**src/rtl/fp16_normalize_round_if.sv**
```systemverilog
// Handshake bundle between the adder core and the normalise/round stage.
interface fp16_normalize_round_if #(
  parameter int unsigned EXP_W  = 5,
  parameter int unsigned FRAC_W = 10
);
  logic                    in_valid;
  logic                    in_ready;
  logic [FRAC_W+4:0]       mant_in;
  logic [EXP_W-1:0]        exp_in;
  logic                    sign_in;
  logic                    out_valid;
  logic                    out_ready;
  logic [EXP_W+FRAC_W:0]   result;
  logic                    overflow;
  logic                    underflow;

  // Upstream/downstream side (drives operands, consumes results)
  modport master (
    output in_valid, mant_in, exp_in, sign_in, out_ready,
    input  in_ready, out_valid, result, overflow, underflow
  );

  // Normalise/round block side
  modport slave (
    input  in_valid, mant_in, exp_in, sign_in, out_ready,
    output in_ready, out_valid, result, overflow, underflow
  );
endinterface

```
**src/rtl/fp16_normalize_round.sv**
```systemverilog
// Post-addition normalise (1 bit/cycle), round-to-nearest-even and pack stage
// of the half-precision FP adder. One operation in flight.
module fp16_normalize_round #(
  parameter int unsigned EXP_W  = 5,
  parameter int unsigned FRAC_W = 10
) (
  input  logic                  clk,
  input  logic                  rst_n,
  fp16_normalize_round_if.slave bus
);
  localparam int unsigned M_W = FRAC_W + 5;      // carry, hidden, fraction, g/r/s
  localparam int unsigned E_W = EXP_W + 1;       // one spare bit for carry-out
  localparam int unsigned R_W = EXP_W + FRAC_W;  // packed magnitude width

  localparam logic [EXP_W-1:0] EXP_MAX = '1;

  localparam logic [1:0] S_IDLE  = 2'd0;
  localparam logic [1:0] S_NORM  = 2'd1;
  localparam logic [1:0] S_ROUND = 2'd2;
  localparam logic [1:0] S_DONE  = 2'd3;

  logic [1:0]       state_q, state_d;
  logic [M_W-1:0]   m_q, m_d;
  logic [E_W-1:0]   e_q, e_d;
  logic             s_q, s_d;
  logic             zero_q, zero_d;
  logic [R_W:0]     result_q, result_d;
  logic             overflow_q, overflow_d;
  logic             underflow_q, underflow_d;
  logic             out_valid_q, out_valid_d;

  logic [EXP_W-1:0] field_c;
  logic             lsb_c, g_c, r_c, st_c, inc_c;
  logic [R_W-1:0]   sum_c;
  logic [EXP_W-1:0] f_exp_c;
  logic [FRAC_W-1:0] f_frac_c;

  // Ready only while idle and out of reset
  assign bus.in_ready  = (state_q == S_IDLE) & rst_n;
  assign bus.out_valid = out_valid_q;
  assign bus.result    = result_q;
  assign bus.overflow  = overflow_q;
  assign bus.underflow = underflow_q;

  // Round-to-nearest-even; the fraction carry ripples into the exponent field
  always_comb begin
    field_c  = m_q[M_W-2] ? e_q[EXP_W-1:0] : '0;
    lsb_c    = m_q[3];
    g_c      = m_q[2];
    r_c      = m_q[1];
    st_c     = m_q[0];
    inc_c    = g_c & (r_c | st_c | lsb_c);
    sum_c    = {field_c, m_q[M_W-3:3]} + R_W'(inc_c);
    f_exp_c  = sum_c[R_W-1:FRAC_W];
    f_frac_c = sum_c[FRAC_W-1:0];
  end

  // Next-state and datapath control
  always_comb begin
    state_d     = state_q;
    m_d         = m_q;
    e_d         = e_q;
    s_d         = s_q;
    zero_d      = zero_q;
    result_d    = result_q;
    overflow_d  = overflow_q;
    underflow_d = underflow_q;
    out_valid_d = out_valid_q;

    case (state_q)
      S_IDLE: begin
        if (bus.in_valid) begin
          m_d     = bus.mant_in;
          e_d     = (bus.exp_in == '0) ? E_W'(1) : E_W'(bus.exp_in);
          s_d     = bus.sign_in;
          zero_d  = 1'b0;
          state_d = S_NORM;
        end
      end
      S_NORM: begin
        if (m_q == '0) begin
          // exact cancellation yields +0
          s_d     = 1'b0;
          zero_d  = 1'b1;
          state_d = S_ROUND;
        end else if (m_q[M_W-1]) begin
          // carry out: shift right once, folding the dropped bit into sticky
          m_d     = {1'b0, m_q[M_W-1:2], m_q[1] | m_q[0]};
          e_d     = e_q + E_W'(1);
          state_d = S_ROUND;
        end else if (m_q[M_W-2]) begin
          state_d = S_ROUND;
        end else if (e_q <= E_W'(1)) begin
          state_d = S_ROUND;
        end else begin
          m_d     = m_q << 1;
          e_d     = e_q - E_W'(1);
        end
      end
      S_ROUND: begin
        if (zero_q) begin
          result_d    = '0;
          overflow_d  = 1'b0;
          underflow_d = 1'b0;
        end else begin
          if ((e_q >= E_W'(EXP_MAX)) || (f_exp_c == EXP_MAX)) begin
            result_d   = {s_q, EXP_MAX, FRAC_W'(0)};
            overflow_d = 1'b1;
          end else begin
            result_d   = {s_q, f_exp_c, f_frac_c};
            overflow_d = 1'b0;
          end
          underflow_d = (f_exp_c == '0) & (g_c | r_c | st_c);
        end
        state_d = S_DONE;
      end
      S_DONE: begin
        if (out_valid_q && bus.out_ready) begin
          out_valid_d = 1'b0;
          state_d     = S_IDLE;
        end else begin
          out_valid_d = 1'b1;
        end
      end
      default: state_d = S_IDLE;
    endcase
  end

  // State and output registers with synchronous active-low reset
  always_ff @(posedge clk) begin
    if (!rst_n) begin
      state_q     <= S_IDLE;
      m_q         <= '0;
      e_q         <= '0;
      s_q         <= 1'b0;
      zero_q      <= 1'b0;
      result_q    <= '0;
      overflow_q  <= 1'b0;
      underflow_q <= 1'b0;
      out_valid_q <= 1'b0;
    end else begin
      state_q     <= state_d;
      m_q         <= m_d;
      e_q         <= e_d;
      s_q         <= s_d;
      zero_q      <= zero_d;
      result_q    <= result_d;
      overflow_q  <= overflow_d;
      underflow_q <= underflow_d;
      out_valid_q <= out_valid_d;
    end
  end

endmodule

```
**src/flat_wrapper.sv**
```systemverilog
// flat-port wrapper written by rule: the top's interface ports become plain ports
module fp16_normalize_round_flat 
#(
  parameter int unsigned EXP_W  = 5,
  parameter int unsigned FRAC_W = 10
)
  (clk, rst_n, bus_in_valid, bus_mant_in, bus_exp_in, bus_sign_in, bus_out_ready, bus_in_ready, bus_out_valid, bus_result, bus_overflow, bus_underflow);
  fp16_normalize_round_if #(.EXP_W(EXP_W), .FRAC_W(FRAC_W)) bus_i ();
  input  logic clk;
  input  logic rst_n;
  input wire logic [$bits(bus_i.in_valid)-1:0] bus_in_valid;
  input wire logic [$bits(bus_i.mant_in)-1:0] bus_mant_in;
  input wire logic [$bits(bus_i.exp_in)-1:0] bus_exp_in;
  input wire logic [$bits(bus_i.sign_in)-1:0] bus_sign_in;
  input wire logic [$bits(bus_i.out_ready)-1:0] bus_out_ready;
  output wire logic [$bits(bus_i.in_ready)-1:0] bus_in_ready;
  output wire logic [$bits(bus_i.out_valid)-1:0] bus_out_valid;
  output wire logic [$bits(bus_i.result)-1:0] bus_result;
  output wire logic [$bits(bus_i.overflow)-1:0] bus_overflow;
  output wire logic [$bits(bus_i.underflow)-1:0] bus_underflow;
  assign bus_i.in_valid = bus_in_valid;
  assign bus_i.mant_in = bus_mant_in;
  assign bus_i.exp_in = bus_exp_in;
  assign bus_i.sign_in = bus_sign_in;
  assign bus_i.out_ready = bus_out_ready;
  assign bus_in_ready = bus_i.in_ready;
  assign bus_out_valid = bus_i.out_valid;
  assign bus_result = bus_i.result;
  assign bus_overflow = bus_i.overflow;
  assign bus_underflow = bus_i.underflow;
  fp16_normalize_round #(.EXP_W(EXP_W), .FRAC_W(FRAC_W)) u_core (.clk(clk), .rst_n(rst_n), .bus(bus_i));
endmodule
```
**config.mk**
```make
export PLATFORM = asap7
export DESIGN_NAME = fp16_normalize_round_flat
export DESIGN_NICKNAME = d
export VERILOG_FILES = /design/src/rtl/fp16_normalize_round_if.sv /design/src/rtl/fp16_normalize_round.sv /design/src/flat_wrapper.sv
export SDC_FILE = /design/constraint.sdc
export NUM_CORES = 1
export LEC_CHECK = 0
export ABC_AREA = 1
export BUFFER_PORTS_ARGS = -buffer_cell BUFx2_ASAP7_75t_R
export CAP_MARGIN = 25
export CORE_ASPECT_RATIO = 1.75
export CORE_UTILIZATION = 40
export CORNER = TC
export CTS_BUF_LIST = BUFx16f_ASAP7_75t_R
export DETAILED_ROUTE_END_ITERATION = 8
export SLEW_MARGIN = 20
export SYNTH_ARGS = -nofsm -noshare
export SYNTH_HDL_FRONTEND = slang
export SYNTH_SLANG_ARGS = --single-unit
```
**constraint.sdc**
```tcl
# times in ps, capacitances in fF
create_clock -name clk -period 283 [get_ports clk]
set_input_delay 56.6 -clock clk [delete_from_list [all_inputs] [get_ports clk]]
set_output_delay 56.6 -clock clk [all_outputs]
set_load 2 [all_outputs]
```
==> results of run 1 <==
-- per-layer routing --
layer / part of all wire, % / GRT usage, %
M5: 3.0 / 2.335
M6: 0 / 0
M4: 4.7 / 1.519
M7: 0 / 0
M2: 34 / 14.20
M3: 58 / 18.23
-- sequential cells by signal (all words and copies together), names as in the netlist --
signal	flops
u_core.e_q	6
u_core.bus.underflow	1
u_core.s_q	1
u_core.bus.result	16
u_core.bus.overflow	1
u_core.bus.out_valid	1
u_core.state_q	2
u_core.zero_q	1
u_core.m_q	15
-- cell type report --
type / instances / area share (%)
clock inverters: 2 / 0.1768
clock buffers: 5 / 2.778
inverters: 56 / 4.369
flip-flops and latches: 44 / 22.25
repair buffers: 100 / 14.85
well taps: 104 / 5.253
multi-input cells: 277 / 50.33
-- power breakdown --
part	switching, W	internal, W
registers	0.0000334	0.000237
clock network	0.0000725	0.000124
logic	0.000228	0.000192
total	0.000334	0.000553
-- kinds of logic after synthesis --
family                    Yosys count  share of synthesized area [%]
and+or+nand+nor                   155                          33.21
DFF                                44                          27.80
xor gates and xnor gates            3                          1.043
AOI/OAI and AO/OA                 119                          28.21
buffers and inverters              76                          9.731
-- layout by cell type, fill, tap and decap left out, types with 18 or more instances in the layout --
cell                  instances
BUFx2_ASAP7_75t_R            44
NOR2x1_ASAP7_75t_R           28
INVx1_ASAP7_75t_R            52
BUFx3_ASAP7_75t_R            48
AND3x1_ASAP7_75t_R           20
AOI21x1_ASAP7_75t_R          27
NAND2x1_ASAP7_75t_R          34
AO21x1_ASAP7_75t_R           47
DFFHQNx1_ASAP7_75t_R         43
OR3x1_ASAP7_75t_R            18
NOR2x2_ASAP7_75t_R           18
-- path summary, 6_finish.rpt --
path,end,start,slack [ps],depth (start not counted)
hold reg to reg,u_core.bus.overflow$_SDFFE_PN0P_,u_core.bus.overflow$_SDFFE_PN0P_,66,2
setup reg to reg,u_core.bus.underflow$_SDFFE_PN0P_,u_core.m_q[9]$_SDFFE_PN0P_,5,9
setup / recovery,u_core.bus.underflow$_SDFFE_PN0P_,u_core.m_q[9]$_SDFFE_PN0P_,5,9
hold / removal,u_core.e_q[3]$_SDFFE_PN0P_,bus_exp_in[3],43,3
-- critical path, delay by kind of cell, from the launching register on --
family | cells | cell delay, ps
compound gates | 2 | 34
xor+xnor | 1 | 34
buf+inv | 1 | 23
flops | 1 | 67
simple gates | 5 | 102
-- per-stage QoR --
| step | total power (W) | instances | instance area, µm² | TNS (ps) |
|---|---|---|---|---|
| 2_1_floorplan | 0.0005887 | 397 | 46.15 | 0 |
| 3_3_place_gp | 0.0006703 | 569 | 54.63 | -17.12 |
| 3_5_place_dp | 0.0006724 | 569 | 54.63 | -32.82 |
| 4_1_cts | 0.0008681 | 576 | 56.45 | 0 |
| 5_1_grt | 0.0009157 | 588 | 57.74 | -31.67 |
| 6_report | 0.0008871 | 588 | 57.74 | 0 |
-- what timing repair did --
item | 4_1_cts | 5_1_grt
cloned | 0 | 1
gates resized for setup | 2 | 9
pin swaps | 1 | 6
endpoints found under the setup margin | 11 | 19
setup buffers | 0 | 11
==> implementation parameters, run 1 <==
Parameter                              Value

Yosys
  Gate count after technology mapping    397
  Cell accounting for the most synthesized area    DFFHQNx1_ASAP7_75t_R
  Seq/Total Area, Yosys    27.80%
  Post-synthesis instance area    46.15 µm²
  Post-Syn Area per Cell    0.1162 µm²
  Main area contributors after synthesis    DFFHQNx1_ASAP7_75t_R, AO21x1_ASAP7_75t_R, AOI21x1_ASAP7_75t_R
  Number of synthesis warnings    1
  Predominant post-synthesis flop cell    DFFHQNx1_ASAP7_75t_R
  Seq cells post-synth    44
  Cell with the most instances after synthesis    INVx1_ASAP7_75t_R
  Synth top area share    27.80%
  Number of unique standard cell types used by synthesis    34
  Top cells by count, synth    INVx1_ASAP7_75t_R, AO21x1_ASAP7_75t_R, DFFHQNx1_ASAP7_75t_R, NAND2x1_ASAP7_75t_R, NOR2x1_ASAP7_75t_R
  Synthesized netlist net count    422
  Async S/R FF share, synth    0%

Clock network
  Clock slew at reported path FFs    12 ps
  Hold-fix buffer count after cts    0
  Root buffer selected by CTS    BUFx16f_ASAP7_75t_R
  Largest buffer count on any clock path    2
  Clock latency on the worst-skew pair    41 ps
  Sink count of the clock tree    44
  Clock tree from TritonCTS    built
  Htree depth    2
  Number of buffers created by CTS    5

Floorplan
  DIE AREA    164.0 µm²
  Initial core utilization    40.85%
  Height of the chip    16.21 µm
  I/O pin count    45
  Die boundary width    10.12 µm
  Core footprint    113.0 µm²
  Rows    52

Routing
  Via total after detailed routing    3520
  Vias/cell    5.986
  Iter 0 DRT Violations    44
  Drt drc    0
  M4 wire len    47 µm
  M3 WL    583 µm
  Pre-Repair DR Iteration Count    3
  Total Wirelength    998 µm
  M2 Wirelength    337 µm
  Average routed wire per standard cell    1.697 µm
  Post-detailed-route count of antenna-violating nets    0

Timing
  # setup viols final    0
  Max-slew violations    0
  Total count of hold-check failures in the final report    0
  Headroom to the max-slew limit    69.10%
  Worst Skew    2.799 ps
  Final critical-path setup slack    5.449 ps
  Timing-limited maximum frequency    3.603 GHz
  Final worst path period need    277.6 ps
  Post-route fraction of the period consumed by the critical path    98.07%
  Smallest hold slack    43.10 ps
  Slew @ Worst Pin    98.87 ps
  Setup repair after global routing missed its margin    true

Pwr
  Maximum VDD drop    4.758 mV
  Power per unit of standard cell area    15360 mW/mm²
  Leakage dissipation    52.68 nW

Critical path
  Max stage delay cell, worst path    DFFHQNx1_ASAP7_75t_R
  Type of origin of the critical path    flop
  Highest net fanout along the worst path    4
  Worst setup path class    flop to flop
  Critical Path RT    308 ps
  Arrival time at the worst endpoint    302 ps
  Delay of the slowest cell on the worst path    67 ps
  Cell breakdown of the critical path    NOR2x2 -> NAND2x1 -> NOR2x1 -> AND3x1 -> BUFx3 -> XOR2x2 -> OA21x2 -> NAND2x1 -> AOI21x1
  Most frequent cell on the critical path    NAND2x1_ASAP7_75t_R
  Kind of end point of the critical path    flop

Placement
  Worst Setup Slack post-DPL    -3.369 ps
  Half-perimeter wire length after detailed placement    783.7 µm
  Port Buffer Count    44
  Final estimated routing congestion in global placement    0.5355

Outcome
  Run status    complete, no violations

Global routing
  Total Routing Usage GR    7.630%
  First-pass GRT wire length    1.605 mm
  Maximum number of pins on one net before global-route repair    33
  Global-route congestion overflow total    0
  Via count of the first global-routing pass    3541

Finish
  Share of final-layout standard cells stronger than drive strength 1    36.16%
  Net total in the final layout    509
  Area growth from synthesis to layout    25.12%
  Area of the multi-input gates    29.06 µm²
  Filler cells    669
  Number of antenna cells inserted    0
  Core occupancy in the finished layout    51.11%
  Sequential standard cell area    12.85 µm²

Hold path
  Min-Delay Path Class    input pin to flop

Run
  Max_cap viols    0
Note: power is estimated with default switching activity, not from simulation.
==> run 2, diff against run 1 <==
Settings changed: CTS_BUF_LIST BUFx16f_ASAP7_75t_R to BUFx8_ASAP7_75t_R BUFx16f_ASAP7_75t_R.
==> implementation parameters, run 2 (synthesis results as in run 1) <==
Parameter                              Value

Outcome
  Run status    complete, no violations

Timing
  Setup repair after global routing missed its margin    true
  Worst Skew    2.632 ps
  Slew @ Worst Pin    99.26 ps
  Max-slew violations    0
  Timing-limited maximum frequency    3.597 GHz
  # setup viols final    0
  Total count of hold-check failures in the final report    0
  Total Neg Setup Slack    0 ps
  Headroom to the max-slew limit    68.98%
  Final worst path period need    278.0 ps
  Post-route fraction of the period consumed by the critical path    98.24%

Clock network
  Clock tree from TritonCTS    built
  Clock latency on the worst-skew pair    49 ps
  Hold-fix buffer count after cts    0
  Htree depth    2
  Root buffer selected by CTS    BUFx8_ASAP7_75t_R
  Clock slew at reported path FFs    16 ps
  Sink count of the clock tree    44
  Largest buffer count on any clock path    2
  Number of buffers created by CTS    5

Pwr
  Maximum VDD drop    3.654 mV
  Leakage dissipation    51.97 nW
  Power per unit of standard cell area    14260 mW/mm²

Finish
  Area growth from synthesis to layout    24.39%
  Number of flip-flops under the largest register name    16
  Share of final-layout standard cells stronger than drive strength 1    36.53%
  Leading cell type in the layout, fill and taps excluded    BUFx3_ASAP7_75t_R
  Number of antenna cells inserted    0
  Net total in the final layout    515
  Commonest cells after routing, fill and taps aside    BUFx3_ASAP7_75t_R, INVx1_ASAP7_75t_R, AO21x1_ASAP7_75t_R
  Core occupancy in the finished layout    50.81%
  Post-route cell area    57.40 µm²
  Filler cells    676

Routing
  Vias/cell    5.892
  Post-detailed-route count of antenna-violating nets    0
  Drt drc    0
  Via total after detailed routing    3500
  Total Wirelength    996 µm
  Pre-Repair DR Iteration Count    3
  Average routed wire per standard cell    1.677 µm
  Iter 0 DRT Violations    46

Critical path
  Delay of the slowest cell on the worst path    58 ps
  Cell breakdown of the critical path    BUFx3 -> NOR2x2 -> NAND2x1 -> NOR2x1 -> AND3x1 -> BUFx3 -> XOR2x2 -> OA21x2 -> NAND2x1 -> AOI21x1
  Worst-case reg-to-reg path depth    10
  Worst setup path class    flop to flop
  Highest net fanout along the worst path    4
  Origin of the critical flop-to-flop path    u_core.m_q[10]$_SDFFE_PN0P_
  Worst reg2reg setup slack    5 ps
  Capture point of the worst reg-to-reg path    u_core.bus.underflow$_SDFFE_PN0P_
  Arrival time at the worst endpoint    312 ps
  Critical Path RT    317 ps
  Kind of end point of the critical path    flop
  Type of origin of the critical path    flop
  Max stage delay cell, worst path    DFFHQNx1_ASAP7_75t_R

Hold path
  Hold_sp    bus_exp_in[3]
  Depth of the worst hold-timing path    3
  Min-Delay Path Class    input pin to flop
  Hold worst-path end    u_core.e_q[3]$_SDFFE_PN0P_

Placement
  Half-perimeter wire length after detailed placement    783.7 µm
  Final estimated routing congestion in global placement    0.5355
  Placed cell area    54.63 µm²
  Port Buffer Count    44

Run
  Max_cap viols    0

Floorplan
  Die boundary width    10.12 µm
  I/O pin count    45
  Height of the chip    16.21 µm
  DIE AREA    164.0 µm²
  Core footprint    113.0 µm²
  Rows    52
  Initial core utilization    40.85%

Global routing
  Via count of the first global-routing pass    3532
  First-pass GRT wire length    1.604 mm
  Maximum number of pins on one net before global-route repair    33
  Global-route congestion overflow total    0
  Total Routing Usage GR    7.630%
## run 2: changes by cell type in the layout (fill, tap and decap cells not counted)
| cell | previous run | this run |
|---|---|---|
| BUFx8_ASAP7_75t_R | 0 | 5 |
| BUFx16f_ASAP7_75t_R | 5 | 0 |
| BUFx3_ASAP7_75t_R | 48 | 55 |
| NOR2x2_ASAP7_75t_R | 18 | 17 |
| NOR2x1_ASAP7_75t_R | 28 | 29 |
| INVx1_ASAP7_75t_R | 52 | 53 |
| INVx2_ASAP7_75t_R | 6 | 5 |
| BUFx6f_ASAP7_75t_R | 8 | 7 |
## run 2: critical path, delay by kind of cell (launching register included)
family / cells / cell delay, ps
simple gates: 5 / 89
flops: 1 / 58
buf+inv: 2 / 47
compound gates: 2 / 34
xor+xnor: 1 / 34
## run 2: area by class of cell
class | instances | area, µm² | share of cell area [%]
flip-flops and latches | 44 | 12.85 | 22.38
clock buffers | 5 | 0.8748 | 1.524
clock inverters | 2 | 0.1021 | 0.1778
well taps | 104 | 3.033 | 5.283
repair buffers | 106 | 9.040 | 15.75
multi-input cells | 277 | 29.00 | 50.52
inverters | 56 | 2.508 | 4.369
## run 2: repair_timing
action,4_1_cts,5_1_grt
gates cloned,0,1
pin swaps,0,5
setup endpoints to repair,11,21
setup buffers,2,15
resized for setup,1,6
## run 2: routing by layer
layer	routed length [µm]	vias up	global-route usage (%)
M1	-	1506	-
M2	340	1858	14.30
M3	576	109	18.16
M4	49	27	1.595
M5	30	0	2.260
M6	0	0	0
M7	0	-	0
## run 2: worst max path at each step
stage | start | to | depth (start not counted)
global route | u_core.m_q[5]$_SDFFE_PN0P_ | u_core.bus.result[5]$_SDFFE_PN0P_ | 9
global placement | u_core.m_q[9]$_SDFFE_PN0P_ | u_core.bus.result[7]$_SDFFE_PN0P_ | 9
CTS | u_core.m_q[10]$_SDFFE_PN0P_ | u_core.m_q[0]$_SDFFE_PN0P_ | 9
floorplan | u_core.m_q[3]$_SDFFE_PN0P_ | u_core.bus.result[4]$_SDFFE_PN0P_ | 9
detailed placement | u_core.m_q[9]$_SDFFE_PN0P_ | u_core.bus.result[6]$_SDFFE_PN0P_ | 9
finish | u_core.m_q[10]$_SDFFE_PN0P_ | u_core.bus.underflow$_SDFFE_PN0P_ | 10
## run 2: through the flow
step / cells / setup WS [ps] / hold WS [ps] / total power [W]
after floorplan: 397 / 0.2216 / 59.14 / 0.0005887
after detailed placement: 569 / -3.369 / 66.45 / 0.0006724
final: 594 / 4.973 / 34.29 / 0.0008184
after global routing: 594 / -3.493 / 36.07 / 0.0008480
after global placement: 569 / -2.354 / 66.22 / 0.0006703
after CTS: 578 / 3.314 / 33.63 / 0.0007962
## run 2: power breakdown
group,internal (W),switching [W]
registers,0.000235,0.0000290
logic,0.000198,0.000232
clock network,0.0000620,0.0000617
==> run 3, diff against run 2 <==
Settings changed: ABC_AREA 1 to unset, CTS_BUF_LIST BUFx8_ASAP7_75t_R BUFx16f_ASAP7_75t_R to BUFx16f_ASAP7_75t_R.
==> implementation parameters, run 3 <==
Parameter                              Value

Critical path
  Origin of the critical flop-to-flop path    u_core.m_q[2]$_SDFFE_PN0P_
  Type of origin of the critical path    flop
  Cell breakdown of the critical path    BUFx3 -> OR4x2 -> BUFx3 -> OR3x1 -> OR2x2 -> XNOR2x2 -> AO32x1
  CP bufs+invs    2
  Max stage delay cell, worst path    DFFHQNx1_ASAP7_75t_R
  Top cell family by delay on the critical path    simple AND/OR/NAND/NOR gates
  Critical Path RT    311 ps
  Most frequent cell on the critical path    BUFx3_ASAP7_75t_R
  Arrival time at the worst endpoint    308 ps
  Kind of end point of the critical path    flop
  Delay of the slowest cell on the worst path    54 ps
  Source of the critical timing path    u_core.m_q[2]$_SDFFE_PN0P_
  Highest net fanout along the worst path    4
  Worst setup path class    flop to flop

Global routing
  Global-route congestion overflow total    0
  First-pass GRT wire length    1.506 mm
  Maximum number of pins on one net before global-route repair    24
  Via count of the first global-routing pass    3238
  Total Routing Usage GR    8.131%

Yosys
  Top cells by count, synth    INVx1_ASAP7_75t_R, AO21x1_ASAP7_75t_R, DFFHQNx1_ASAP7_75t_R, OA211x2_ASAP7_75t_R, AND2x2_ASAP7_75t_R
  Predominant post-synthesis flop cell    DFFHQNx1_ASAP7_75t_R
  Synthesized netlist net count    361
  Async S/R FF share, synth    0%
  Main area contributors after synthesis    DFFHQNx1_ASAP7_75t_R, AO21x1_ASAP7_75t_R, OA211x2_ASAP7_75t_R
  Cell with the most instances after synthesis    INVx1_ASAP7_75t_R
  Post-synthesis instance area    40.15 µm²
  Post-Syn Area per Cell    0.1195 µm²
  Number of synthesis warnings    1
  Cell accounting for the most synthesized area    DFFHQNx1_ASAP7_75t_R
  Number of unique standard cell types used by synthesis    31
  Seq cells post-synth    44
  Seq/Total Area, Yosys    31.95%
  Synth top area share    31.95%
  Gate count after technology mapping    336

Timing
  Worst Skew    2.356 ps
  Final critical-path setup slack    2.589 ps
  Max-slew violations    0
  Timing-limited maximum frequency    3.566 GHz
  Post-route fraction of the period consumed by the critical path    99.09%
  Total count of hold-check failures in the final report    0
  Slew @ Worst Pin    68.24 ps
  Setup repair after global routing missed its margin    true
  # setup viols final    0
  Headroom to the max-slew limit    78.68%
  Final worst path period need    280.4 ps

Placement
  Final estimated routing congestion in global placement    0.5196
  Port Buffer Count    44
  Placed cell area    48.62 µm²
  Worst Setup Slack post-DPL    -7.958 ps
  Half-perimeter wire length after detailed placement    745.9 µm

Finish
  Number of flip-flops under the largest register name    16
  Share of final-layout standard cells stronger than drive strength 1    41.83%
  Commonest cells after routing, fill and taps aside    INVx1_ASAP7_75t_R, BUFx3_ASAP7_75t_R, AO21x1_ASAP7_75t_R
  Post-route cell area    50.68 µm²
  Net total in the final layout    440
  Number of antenna cells inserted    0
  Area growth from synthesis to layout    26.22%
  Filler cells    568
  Leading cell type in the layout, fill and taps excluded    INVx1_ASAP7_75t_R

Floorplan
  I/O pin count    45
  Core footprint    97.28 µm²
  Rows    48
  Initial core utilization    41.28%
  Height of the chip    15.25 µm
  Die boundary width    9.573 µm
  DIE AREA    146.0 µm²

Clock network
  Number of buffers created by CTS    5
  Clock slew at reported path FFs    11 ps
  Clock tree from TritonCTS    built
  Clock latency on the worst-skew pair    41 ps
  Root buffer selected by CTS    BUFx16f_ASAP7_75t_R
  Largest buffer count on any clock path    2
  Htree depth    2
  Sink count of the clock tree    44

Pwr
  Design internal power    0.0005493 W
  Leakage dissipation    47.15 nW
  Net switching power of the design    0.0002791 W
  Maximum VDD drop    4.333 mV
  Combinational share of power    44.6%
  Seq pwr share    31.0%
  Power per unit of standard cell area    16350 mW/mm²
  Clock Power Share    24.4%
  Sw frac    33.69%

Routing
  M2 Wirelength    312 µm
  M4 wire len    49 µm
  Via total after detailed routing    3344
  Total Wirelength    933 µm
  M3 WL    536 µm
  Drt drc    0
  Pre-Repair DR Iteration Count    4
  Vias/cell    6.531
  Iter 0 DRT Violations    94
  Top routing layer in use    M5
  Post-detailed-route count of antenna-violating nets    0
  Average routed wire per standard cell    1.822 µm

Run
  Max_cap viols    0

Hold path
  Min-Delay Path Class    input pin to flop
  Hold_sp    rst_n

Outcome
  Run status    complete, no violations
## run 3: layout make-up
cell class / count / area (µm²) / share of cell area (%)
Clock buffer: 5 / 1.604 / 3.165
Clock inverter: 3 / 0.1895 / 0.3740
Inverter: 51 / 2.245 / 4.430
Multi-Input combinational cell: 219 / 23.31 / 46.00
Sequential cell: 44 / 12.83 / 25.32
Tap cell: 96 / 2.799 / 5.524
Timing Repair Buffer: 94 / 7.698 / 15.19
## run 3: power groups by stage
stage	Sequential (W)	Clock, W	Combinational, W
2_1_floorplan	0.000266	0	0.000268
3_3_place_gp	0.000261	0	0.000360
3_5_place_dp	0.000262	0	0.000361
4_1_cts	0.000257	0.000203	0.000365
5_1_grt	0.000258	0.000209	0.000386
6_report	0.000257	0.000202	0.000369
## run 3: path summary, 6_finish.rpt
path | endpoint | slack (ps) | cells after the start
worst max-delay path | u_core.bus.result[6]$_SDFFE_PN0P_ | 3 | 7
worst min-delay path | u_core.bus.result[12]$_SDFFE_PN0P_ | 54 | 2
worst max register to register | u_core.bus.result[6]$_SDFFE_PN0P_ | 3 | 7
worst min register to register | u_core.bus.result[2]$_SDFFE_PN0P_ | 63 | 2
## run 3: logic make-up after synthesis
group	after synthesis	share of synthesized area (%)
AND/OR/NAND/NOR	90	21.79
AO/OA/AOI/OAI	115	30.65
flip-flops	44	31.95
XOR/XNOR	13	5.192
buffers and inverters	74	10.42
## run 3: what timing repair did
item,4_1_cts,5_1_grt
resized for setup,2,0
setup buffers,0,1
pin swaps,1,5
cloned,1,0
endpoints found under the hold margin,0,0
hold buffers,0,0
setup endpoints to repair,15,16
## run 3: stage by stage
step,hold slack (ps),util (%),TNS [ps],std cells,power [W]
after floorplan,69.87,-,-108.9,336,0.0005345
after CTS,52.92,51.95,0,511,0.0008256
after global placement,63.25,49.99,-66.76,502,0.0006213
final,54.16,52.10,0,512,0.0008285
after detailed placement,63.67,49.99,-98.71,502,0.0006230
after global routing,53.66,52.10,-8.340,512,0.0008531
## run 3: layer usage
metal | up-vias | global-route usage [%]
M1 | 1359 | -
M2 | 1829 | 14.99
M3 | 121 | 19.33
M4 | 35 | 1.839
M5 | 0 | 2.598
M6 | 0 | 0
M7 | - | 0
